`config.mk`:
```
export PLATFORM = asap7
export DESIGN_NAME = state_vector_arbiter
export DESIGN_NICKNAME = d
export VERILOG_FILES = /design/src/rtl/engine_pkg.sv /design/src/rtl/fixed_point_pkg.sv /design/src/rtl/state_vector_arbiter.sv
export SDC_FILE = /design/constraint.sdc
export NUM_CORES = 1
export LEC_CHECK = 0
export BUFFER_PORTS_ARGS = -buffer_cell BUFx4_ASAP7_75t_R
export CAP_MARGIN = 25
export CORE_UTILIZATION = 28
export CORNER = BC
export CTS_CLUSTER_DIAMETER = 10
export DETAILED_ROUTE_END_ITERATION = 10
export GPL_ROUTABILITY_DRIVEN = 1
export PLACE_DENSITY = 0.86
export SYNTH_ARGS = -nofsm -noshare
export SYNTH_HDL_FRONTEND = slang
export SYNTH_SLANG_ARGS = --single-unit
```
`constraint.sdc`:
```
# times in ps, capacitances in fF
create_clock -name clk -period 155 [get_ports clk]
set_input_delay 0 -clock clk [delete_from_list [all_inputs] [get_ports clk]]
set_output_delay 0 -clock clk [all_outputs]
set_load 1 [all_outputs]
```
`src/rtl/engine_pkg.sv`:
```
// Arbitration types and helpers shared by the state-vector access path.
package engine_pkg;

  typedef enum logic {
    OWNER_SEQ  = 1'b0,
    OWNER_HOST = 1'b1
  } arb_owner_e;

  typedef struct packed {
    logic       valid;
    arb_owner_e owner;
  } arb_tag_t;

  localparam logic [31:0] STAT_MAX = 32'hFFFF_FFFF;

  function automatic logic [31:0] sat_inc32(input logic [31:0] v, input logic en);
    return (en && v != STAT_MAX) ? v + 32'd1 : v;
  endfunction

endpackage

```
`src/rtl/fixed_point_pkg.sv`:
```
// Fixed-point amplitude types shared across the quantum engine datapath.
package fixed_point_pkg;

  typedef struct packed {
    logic signed [15:0] re;
    logic signed [15:0] im;
  } complex_t;

endpackage

```
`src/rtl/state_vector_arbiter.sv`:
```
// Shares the state-vector BRAM between SEQ (priority) and HOST; one grant per cycle, HOST forced after MAX_WAIT.
// Latency: grant and BRAM controls same cycle, read data one cycle after grant; ungranted requesters hold.
// Optional grant/stall statistics counters are built only when ARB_STATS_EN is defined.
module state_vector_arbiter
  import fixed_point_pkg::*;
  import engine_pkg::*;
#(
  parameter int ADDR_WIDTH = 10,
  parameter int MAX_WAIT   = 8
) (
  input  logic                  clk,
  input  logic                  rst,
  input  logic                  seq_req,
  input  logic                  seq_we,
  input  logic [ADDR_WIDTH-1:0] seq_addr,
  input  complex_t              seq_wdata,
  input  logic                  seq_lock,
  output logic                  seq_gnt,
  output logic                  seq_rvalid,
  output complex_t              seq_rdata,
  input  logic                  host_req,
  input  logic                  host_we,
  input  logic [ADDR_WIDTH-1:0] host_addr,
  input  complex_t              host_wdata,
  output logic                  host_gnt,
  output logic                  host_rvalid,
  output complex_t              host_rdata,
  output logic                  bram_rd_en,
  output logic [ADDR_WIDTH-1:0] bram_rd_addr,
  output logic                  bram_wr_en,
  output logic [ADDR_WIDTH-1:0] bram_wr_addr,
  output complex_t              bram_wr_data,
  input  complex_t              bram_rd_data,
  output logic [31:0]           stat_seq_cnt,
  output logic [31:0]           stat_host_cnt,
  output logic [31:0]           stat_stall_cnt
);

  localparam int WAIT_W = $clog2(MAX_WAIT + 1);
  localparam logic [WAIT_W-1:0] WAIT_SAT = WAIT_W'(MAX_WAIT);

  logic [WAIT_W-1:0] wait_cnt_q, wait_cnt_d;
  arb_tag_t          tag_q, tag_d;
  logic              host_forced;

  always_ff @(posedge clk or posedge rst) begin
    if (rst) begin
      wait_cnt_q <= '0;
      tag_q      <= '{valid: 1'b0, owner: OWNER_SEQ};
    end else begin
      wait_cnt_q <= wait_cnt_d;
      tag_q      <= tag_d;
    end
  end

  always_comb begin
    seq_gnt      = 1'b0;
    host_gnt     = 1'b0;
    bram_rd_en   = 1'b0;
    bram_rd_addr = '0;
    bram_wr_en   = 1'b0;
    bram_wr_addr = '0;
    bram_wr_data = '0;
    host_forced  = host_req && (wait_cnt_q == WAIT_SAT);

    // Lock beats the starvation guard; a saturated counter fires on the first unlocked cycle.
    if (!rst) begin
      if (seq_lock)         seq_gnt  = seq_req;
      else if (host_forced) host_gnt = 1'b1;
      else if (seq_req)     seq_gnt  = 1'b1;
      else if (host_req)    host_gnt = 1'b1;
    end

    if (seq_gnt) begin
      bram_rd_en = !seq_we;
      bram_wr_en = seq_we;
      if (seq_we) begin
        bram_wr_addr = seq_addr;
        bram_wr_data = seq_wdata;
      end else begin
        bram_rd_addr = seq_addr;
      end
    end else if (host_gnt) begin
      bram_rd_en = !host_we;
      bram_wr_en = host_we;
      if (host_we) begin
        bram_wr_addr = host_addr;
        bram_wr_data = host_wdata;
      end else begin
        bram_rd_addr = host_addr;
      end
    end

    tag_d.valid = bram_rd_en;
    tag_d.owner = host_gnt ? OWNER_HOST : OWNER_SEQ;

    if (!host_req || host_gnt)      wait_cnt_d = '0;
    else if (wait_cnt_q != WAIT_SAT) wait_cnt_d = wait_cnt_q + 1'b1;
    else                             wait_cnt_d = wait_cnt_q;
  end

  always_comb begin
    seq_rvalid  = tag_q.valid && (tag_q.owner == OWNER_SEQ);
    host_rvalid = tag_q.valid && (tag_q.owner == OWNER_HOST);
    seq_rdata   = seq_rvalid  ? bram_rd_data : '0;
    host_rdata  = host_rvalid ? bram_rd_data : '0;
  end

`ifdef ARB_STATS_EN
  logic [31:0] stat_seq_cnt_q, stat_seq_cnt_d;
  logic [31:0] stat_host_cnt_q, stat_host_cnt_d;
  logic [31:0] stat_stall_cnt_q, stat_stall_cnt_d;

  always_ff @(posedge clk or posedge rst) begin
    if (rst) begin
      stat_seq_cnt_q   <= '0;
      stat_host_cnt_q  <= '0;
      stat_stall_cnt_q <= '0;
    end else begin
      stat_seq_cnt_q   <= stat_seq_cnt_d;
      stat_host_cnt_q  <= stat_host_cnt_d;
      stat_stall_cnt_q <= stat_stall_cnt_d;
    end
  end

  always_comb begin
    stat_seq_cnt_d   = sat_inc32(stat_seq_cnt_q, seq_gnt);
    stat_host_cnt_d  = sat_inc32(stat_host_cnt_q, host_gnt);
    stat_stall_cnt_d = sat_inc32(stat_stall_cnt_q, seq_req && !seq_gnt);
  end

  assign stat_seq_cnt   = stat_seq_cnt_q;
  assign stat_host_cnt  = stat_host_cnt_q;
  assign stat_stall_cnt = stat_stall_cnt_q;
`else
  assign stat_seq_cnt   = '0;
  assign stat_host_cnt  = '0;
  assign stat_stall_cnt = '0;
`endif

endmodule

```
==> results of run 1 <==
## state kept, by name (all words and copies together), names as in the netlist
signal / cells
wait_cnt_q: 4
tag_q: 2
## power by group
group	switching, mW	leakage (nW)	internal [mW]
Combinational	0.111	35.9	0.194
Clock	0.0216	0.130	0.0257
Sequential	0.00241	0.627	0.0407
## synth_stat cells, types with 2 or more instances
cell type	instances	share of area
AND2x2_ASAP7_75t_R	46	0.15
AND3x1_ASAP7_75t_R	38	0.12
AND4x1_ASAP7_75t_R	2	0.0076
AO32x1_ASAP7_75t_R	53	0.23
BUFx2_ASAP7_75t_R	117	0.32
BUFx6f_ASAP7_75t_R	3	0.016
DFFASRHQNx1_ASAP7_75t_R	6	0.084
INVx1_ASAP7_75t_R	8	0.013
NOR2x1_ASAP7_75t_R	2	0.0065
OR3x1_ASAP7_75t_R	2	0.0065
## cells by family after synthesis
logic type | Yosys count
AOI/OAI and AO/OA | 55
xor gates and xnor gates | 2
buffers and inverters | 128
DFF | 6
other | 2
and+or+nand+nor | 95
## area by class of cell
cell class                      count  area (sq um)
Tap cell                           72         2.100
Sequential cell                     6         2.274
Clock buffer                        3        0.2187
Multi-Input combinational cell    152         15.53
Timing Repair Buffer              270         27.73
Tie cell                          102         4.461
Fill cell                         481         42.34
Inverter                            8        0.3499
## per-layer routing
metal	global-route usage	share of wire
M7	0	0
M2	0.1817	0.29
M4	0.06892	0.19
M5	0.05934	0.13
M6	0	0
M3	0.1670	0.39
## worst max path at each step
stage,start,cells past startpoint,end,slack (ps)
finish,wait_cnt_q[1],7,bram_wr_data[29],-52
global route,wait_cnt_q[1],7,bram_wr_data[29],-58
CTS,wait_cnt_q[1],7,bram_wr_data[23],-50
detailed placement,wait_cnt_q[1],7,bram_wr_data[29],-23
global placement,wait_cnt_q[1],7,bram_wr_data[12],-21
floorplan,wait_cnt_q[0],5,bram_wr_data[22],-10
## through the flow
step | setup WS, ps | TNS, ps | instance area (sq um) | hold slack, ps | std cells
after floorplan | -10.48 | -307.3 | 31.36 | -1.215 | 388
after global placement | -20.59 | -1079 | 51.09 | 15.05 | 600
after detailed placement | -23.45 | -1207 | 51.09 | 14.96 | 600
after CTS | -50.32 | -2604 | 52.58 | 4.080 | 613
after global routing | -57.95 | -3007 | 52.66 | 4.392 | 613
final | -52.24 | -2708 | 52.66 | 4.421 | 613
## critical path, cell delays in order, from the launching register on
cell                     delay, ps
DFFASRHQNx1_ASAP7_75t_R         43
BUFx3_ASAP7_75t_R               15
NAND2x1_ASAP7_75t_R              7
OR5x1_ASAP7_75t_R               36
AND3x2_ASAP7_75t_R              18
BUFx6f_ASAP7_75t_R              17
AO32x1_ASAP7_75t_R              24
BUFx4_ASAP7_75t_R               19
## repair_timing
action,4_1_cts,5_1_grt
hold endpoints to repair,7,0
resized for setup,12,2
pin swaps,4,0
hold buffers,4,0
endpoints found under the setup margin,61,91
gates cloned,2,0
setup buffers,4,0
==> results_dict.tcl, run 1 <==
set metrics [dict create \
    vdd.ir_drop.worst_uv 2085 \
    synth-compound-area-share 0.2420 \
    grt_pass1_vias 3658 \
    drc 0 \
    vias_after_detailed_routing 3684 \
    die_h_um 11.82 \
    violated_checks "setup timing" \
    drtIter0Drc 124 \
    worst_hold_path_type "in -> reg" \
    layout_min_cycle_time_ps 207.2 \
    cts_max_path_buffers 2 \
    htree_levels 1 \
    timing.final.ws_setup_ps -52.24 \
    antenna_violating_nets_post_route 0 \
    r2r_cells 7 \
    die_width_um 11.82 \
    report.final.slew_viol_count 0 \
    cts_tree "built" \
    status "finished with violations" \
    postSynthRegisterBits 6 \
    layout.cells.most_common "BUFx4_ASAP7_75t_R" \
    grt_first_pass_wirelength_mm 1.768 \
    finalCoreUtilization 0.5543 \
    finalClockSkew_ps 1.742 \
    power.total_mw 0.3952 \
    rr_endpoint "wait_cnt_q[0]" \
    num_cts_buffers 3 \
    grt_overflow 0 \
    post_synth_fa_ha_maj_area_fraction 0 \
    total_number_of_nets_in_the_final_design 666 \
    async_flop_share 1.000 \
    drive_above_1_share 0.6044 \
    core_region_area_sq_um 95.00 \
    syn-mean-instance-area_sq_um 0.09371 \
    maxCapViolations 0 \
    routed-wl-m4_um 227 \
    postSynthCellCount 288 \
    gpl.final_weighted_congestion 0.5942 \
    routedWlPerCell_um 1.992 \
    clockRootBuffer "BUFx2_ASAP7_75t_R" \
    dr.pass1.iters 3 \
    synthSimpleGateAreaFrac 0.3133 \
    crit_required_ps 155 \
    crit_path_end_kind "output pin" \
    cts.sinks 6 \
    timing.slew.headroom 0.8286 \
    finalWirelength_mm 1.221 \
    grt.total_usage 0.09544 \
    yosys.area_share.xor_xnor 0.01189 \
    area_growth_pct 95.13 \
    largest_family_of_logic_cells_by_synthesized_area "buffers and inverters" \
    timing.final.setup_violations 61 \
    num_io_pins 341 \
    worst-slew-pin-transition_ps 54.84 \
    max_freq_mhz 4825 \
    holdCritStartpoint "host_req" \
    crit_fanout 17 \
    final_report_hold_violation_count 0 \
    floorplan.initialDensity 0.2841 \
    clk_latency_worst_skew_pair_ps 27 \
    largest_net_degree_at_the_start_of_global_routing 34 \
    min_path_cells 3 \
    pwr_density_cell_nw_per_um2 7505 \
    clkSlewWorstSetupHoldPaths_ps 10 \
    startpoint_type "flip-flop" \
    route.layer.m2.wl_um 351 \
    synth_area_sq_um 26.99 \
    synthFlopType "DFFASRHQNx1_ASAP7_75t_R" \
    total_leakage_power_nw 36.70 \
    synth_warnings 1 \
    route.m3.wl_um 481 \
    placementRows 36 \
    post_drt_via_cell_ratio 6.010 \
    layout.cells.most_common_list "BUFx4_ASAP7_75t_R (244), TIELOx1_ASAP7_75t_R (96), AO32x1_ASAP7_75t_R (53)" \
    ff2ff_setup_slack_ps -12 \
    rsz0062_at_grt "true" \
    setup.worst_path.class "reg -> out" \
    design.die.area_sq_um 139.6 \
    port_buffers 244 \
    part_of_the_cycle_the_worst_path_needs 1.337 \
    critical_path_arrival_ps 207 \
    insertedDiodeCount 0 \
    min_delay_worst_endpoint "wait_cnt_q[0]" \
    post-dp-hpwl_mm 1.049 \
    origin_of_the_critical_flop_to_flop_path "wait_cnt_q[1]" \
    post_synth_num_cell_types 21 \
    synth_seq_area_share 0.08428 \
]
No activity file was read; power rests on OpenSTA's default activity.
==> run 2: changes to the inputs <==
- CELL_PAD_IN_SITES_DETAIL_PLACEMENT: not set -> 1
- CELL_PAD_IN_SITES_GLOBAL_PLACEMENT: not set -> 1
- CORE_UTILIZATION: 28 -> 16
- PLACE_DENSITY: 0.86 -> 0.84
==> results_dict.tcl, run 2 (same netlist as run 1, synthesis figures left out) <==
set metrics [dict create \
    status "finished with violations" \
    violated_checks "setup timing" \
    clockRootBuffer "BUFx4_ASAP7_75t_R" \
    timing.slew.headroom 0.8233 \
    clk_latency_worst_skew_pair_ps 34 \
    grt_first_pass_wirelength_mm 2.062 \
    num_cts_buffers 3 \
    placementRows 47 \
    largest_register_ff_count 4 \
    grt.total_usage 0.07132 \
    post-dp-hpwl_mm 1.177 \
    layout.cells.most_common "BUFx4_ASAP7_75t_R" \
    pwr_density_cell_nw_per_um2 7326 \
    die_width_um 14.99 \
    timing.final.setup_violations 93 \
    share_clk_of_total_power 0.153 \
    r2r_cells 6 \
    die_h_um 14.99 \
    rsz0062_at_grt "true" \
    setup.worst_path.class "reg -> out" \
    layout.cells.most_common_list "BUFx4_ASAP7_75t_R (161), TIELOx1_ASAP7_75t_R (96), BUFx4f_ASAP7_75t_R (62)" \
    dr.pass1.iters 3 \
    core_region_area_sq_um 164.5 \
    setup_total_negative_slack_ps -3005 \
    num_io_pins 341 \
    grt_pass1_vias 3777 \
    grt_overflow 0 \
    final_report_hold_violation_count 0 \
    layout_top_registers "wait_cnt_q x4, tag_q x2" \
    hold_slack_ps 3.856 \
    area_growth_pct 126.1 \
    floorplan.initialDensity 0.1641 \
    worst_hold_path_type "in -> async" \
    cts_max_path_buffers 2 \
    total_leakage_power_nw 48.83 \
    finalClockSkew_ps 0.9798 \
    worst-slew-pin-transition_ps 56.56 \
    crit_path_end_kind "output pin" \
    routedWlPerCell_um 2.326 \
    total_number_of_nets_in_the_final_design 690 \
    drtIter0Drc 75 \
    max_freq_mhz 4789 \
    share_seq_of_total_power 0.097 \
    vdd.ir_drop.worst_uv 1899 \
    place_ws_ps -16.00 \
    comb_power_share 0.750 \
    power.total_mw 0.4470 \
    report.final.slew_viol_count 0 \
    cts_tree "built" \
    drive_above_1_share 0.6248 \
    final_area_sq_um 61.02 \
    maxCapViolations 0 \
    critical_path_arrival_ps 209 \
    htree_levels 1 \
    largest_net_degree_at_the_start_of_global_routing 34 \
    registers.top_by_ff_count "wait_cnt_q" \
    finalCoreUtilization 0.3710 \
    startpoint_type "flip-flop" \
    placedCellCount 623 \
    placedInstanceArea_sq_um 51.82 \
    gpl.final_weighted_congestion 0.5439 \
    internal-power_mw 0.2964 \
    port_buffers 244 \
    power_switching_mw 0.1506 \
    timing.final.ws_setup_ps -53.83 \
    post_drt_via_cell_ratio 5.856 \
    crit_required_ps 155 \
    finalWirelength_mm 1.533 \
    cts.sinks 6 \
    layout_min_cycle_time_ps 208.8 \
    clkSlewWorstSetupHoldPaths_ps 9 \
    design.die.area_sq_um 224.6 \
    antenna_violating_nets_post_route 0 \
    power_switching_share 0.3369 \
    instances_no_fill 659 \
    insertedDiodeCount 0 \
    crit_fanout 13 \
    drc 0 \
    part_of_the_cycle_the_worst_path_needs 1.347 \
    vias_after_detailed_routing 3859 \
]
[run 2: worst max-delay path, stage by stage (launching register included)]
cell,delay [ps]
DFFASRHQNx1_ASAP7_75t_R,47
NAND2x1_ASAP7_75t_R,10
OR5x1_ASAP7_75t_R,37
AND3x2_ASAP7_75t_R,20
BUFx6f_ASAP7_75t_R,17
AO32x1_ASAP7_75t_R,23
BUFx4_ASAP7_75t_R,19
[run 2: final timing paths]
kind / from / endpoint / slack, ps
max: wait_cnt_q[0] / bram_wr_data[22] / -54
min: rst / wait_cnt_q[0] / 4
max reg2reg: wait_cnt_q[0] / tag_q[1] / -20
min reg2reg: wait_cnt_q[2] / wait_cnt_q[2] / 63
max in group asynchronous: rst / tag_q[0] / 138
min in group clk: seq_lock / wait_cnt_q[3] / 4
[run 2: power groups by stage]
stage                     Sequential [mW]  Clock, mW  Combinational [mW]
final                              0.0432     0.0684               0.335
after global routing               0.0434     0.0721               0.349
after CTS                          0.0437     0.0683               0.309
after detailed placement           0.0440          0               0.292
after global placement             0.0439          0               0.290
after floorplan                    0.0460          0               0.154
[run 2: cell type report]
class	instances	area [sq um]
flip-flops and latches	6	2.274
clock buffers	3	0.3062
fillers	1083	103.4
multi-input cells	153	17.54
inverters	8	0.4082
repair buffers	293	33.29
well taps	94	2.741
tie cells	102	4.461
[run 2: routing by layer]
metal	track usage	up-vias	wire length (um)
M1	-	1398	-
M2	0.1329	1844	493
M3	0.1333	415	686
M4	0.04613	202	203
M5	0.03945	0	148
M6	0	0	0
M7	0	-	0
[run 2: repair_timing]
action,in CTS,in global routing
pin swaps,22,65
hold buffers,4,0
resized for setup,75,134
endpoints found under the setup margin,113,124
endpoints found under the hold margin,11,0
setup buffers,7,7
cloned,10,7
==> run 3: changes to the inputs <==
- BUFFER_PORTS_ARGS: -buffer_cell BUFx4_ASAP7_75t_R -> not set
- CORE_AREA: not set -> 1 1 10.9 11.1
- CORE_UTILIZATION: 16 -> not set
- CTS_CLUSTER_SIZE: not set -> 8
- DIE_AREA: not set -> 0 0 11.9 12.1
- DONT_BUFFER_PORTS: not set -> 1
- GPL_TIMING_DRIVEN: not set -> 0
- PLACE_DENSITY: 0.84 -> 0.74
==> results_dict.tcl, run 3 (same netlist as run 1, synthesis figures left out) <==
set metrics [dict create \
    min_path_cells 3 \
    finalClockSkew_ps 1.274 \
    post-dp-hpwl_mm 1.060 \
    drtIter0Drc 75 \
    crit_required_ps 155 \
    pwr_density_cell_nw_per_um2 7723 \
    min_delay_worst_endpoint "tag_q[1]" \
    port_buffers 0 \
    num_cts_buffers 3 \
    htree_levels 1 \
    finalWirelength_mm 1.178 \
    share_clk_of_total_power 0.169 \
    placedCellCount 462 \
    post_drt_via_cell_ratio 6.332 \
    origin_of_the_critical_flop_to_flop_path "wait_cnt_q[2]" \
    violated_checks "setup timing" \
    core_region_area_sq_um 98.18 \
    gpl.final_weighted_congestion 0.5712 \
    timing.slew.headroom 0.9009 \
    crit_fanout 10 \
    dr.pass1.iters 3 \
    clockRootBuffer "BUFx2_ASAP7_75t_R" \
    maxCapViolations 0 \
    layout_top_registers "wait_cnt_q x4, tag_q x2" \
    comb_power_share 0.672 \
    die_h_um 12.10 \
    crit_path_end_kind "output pin" \
    placedInstanceArea_sq_um 33.52 \
    report.final.slew_viol_count 0 \
    part_of_the_cycle_the_worst_path_needs 1.240 \
    largest_net_degree_at_the_start_of_global_routing 12 \
    max_freq_mhz 5201 \
    status "finished with violations" \
    clk_latency_worst_skew_pair_ps 26 \
    grt_overflow 0 \
    total_leakage_power_nw 23.10 \
    holdCritStartpoint "seq_req" \
    critical_path_arrival_ps 192 \
    final_area_sq_um 35.52 \
    grt_first_pass_wirelength_mm 1.625 \
    vdd.ir_drop.worst_uv 1946 \
    worst_hold_path_type "in -> reg" \
    share_seq_of_total_power 0.159 \
    timing.final.setup_violations 56 \
    r2r_cells 5 \
    total_number_of_nets_in_the_final_design 533 \
    ff2ff_setup_slack_ps -9 \
    power.total_mw 0.2743 \
    antenna_violating_nets_post_route 0 \
    setup.worst_path.class "reg -> out" \
    final_report_hold_violation_count 0 \
    hold_slack_ps 1.182 \
    layout.cells.most_common "BUFx2_ASAP7_75t_R" \
    layout_min_cycle_time_ps 192.3 \
    place_ws_ps -23.05 \
    die_width_um 11.90 \
    grt.total_usage 0.08785 \
    startpoint_type "flip-flop" \
    drc 0 \
    registers.top_by_ff_count "wait_cnt_q" \
    design.die.area_sq_um 144.0 \
    cts_tree "built" \
    placementRows 37 \
    drive_above_1_share 0.4706 \
    rr_endpoint "tag_q[1]" \
    internal-power_mw 0.1591 \
    largest_register_ff_count 4 \
    grt_pass1_vias 2959 \
    routedWlPerCell_um 2.444 \
    worstSetupStartpoint "wait_cnt_q[2]" \
    num_io_pins 341 \
    area_growth_pct 31.60 \
    worst-slew-pin-transition_ps 31.70 \
    power_switching_mw 0.1152 \
    cts_max_path_buffers 2 \
    floorplan.initialDensity 0.2749 \
    rsz0062_at_grt "true" \
    power_switching_share 0.4199 \
    clkSlewWorstSetupHoldPaths_ps 9 \
    instances_no_fill 482 \
    setup_total_negative_slack_ps -1657 \
    finalCoreUtilization 0.3617 \
    timing.final.ws_setup_ps -37.26 \
    layout.cells.most_common_list "BUFx2_ASAP7_75t_R (125), TIELOx1_ASAP7_75t_R (96), AO32x1_ASAP7_75t_R (53)" \
    insertedDiodeCount 0 \
    cts.sinks 6 \
    vias_after_detailed_routing 3052 \
]
==> run 3: cell count changes in the layout (fill, tap and decap cells not counted), moves of 6 or more <==
| cell | delta |
|---|---|
| BUFx2_ASAP7_75t_R | +120 |
| BUFx12f_ASAP7_75t_R | -6 |
| BUFx6f_ASAP7_75t_R | -36 |
| BUFx4_ASAP7_75t_R | -161 |
| BUFx3_ASAP7_75t_R | -11 |
| BUFx4f_ASAP7_75t_R | -62 |
| AND2x4_ASAP7_75t_R | -30 |
| AND2x2_ASAP7_75t_R | +30 |
==> run 3: timing repair <==
item	4_1_cts	5_1_grt
gates resized for setup	10	4
pin swaps	2	2
gates cloned	1	0
setup endpoints to repair	91	57
setup buffers	6	2
hold buffers	8	0
endpoints found under the hold margin	11	0
==> run 3: routing by layer <==
metal,GRT usage,up-vias,routed length (um),part of all wire
M1,-,1083,-,-
M2,0.1450,1331,296,0.25
M3,0.1555,448,459,0.39
M4,0.07885,190,266,0.23
M5,0.06055,0,155,0.13
M6,0,0,0,0
M7,0,-,0,0
==> run 3: worst max path at each step <==
| stage | end |
|---|---|
| finish | bram_wr_data[19] |
| global route | bram_wr_data[19] |
| CTS | bram_wr_data[19] |
| detailed placement | bram_wr_data[19] |
| global placement | bram_wr_data[19] |
| floorplan | bram_wr_data[22] |
==> run 3: cell type report <==
class,instances,area (sq um)
fill,728,62.66
multi-input combinational,152,15.38
buffer,120,9.185
tie,102,4.461
sequential,6,2.274
tap,74,2.158
timing repair buffer,17,1.487
inverter,8,0.3499
clock buffer,3,0.2187
==> run 3: power groups by stage <==
stage | Sequential (mW) | Combinational (mW) | Clock (mW)
floorplan | 0.0460 | 0.154 | 0
global placement | 0.0466 | 0.164 | 0
detailed placement | 0.0468 | 0.165 | 0
CTS | 0.0440 | 0.176 | 0.0467
global route | 0.0440 | 0.194 | 0.0488
finish | 0.0437 | 0.184 | 0.0463
==> run 3: critical path: stages (launching register included) <==
cell and delay (ps):
DFFASRHQNx1_ASAP7_75t_R 49, INVx1_ASAP7_75t_R 11, OR5x1_ASAP7_75t_R 36, AND3x2_ASAP7_75t_R 23, BUFx6f_ASAP7_75t_R 18, AO32x1_ASAP7_75t_R 25
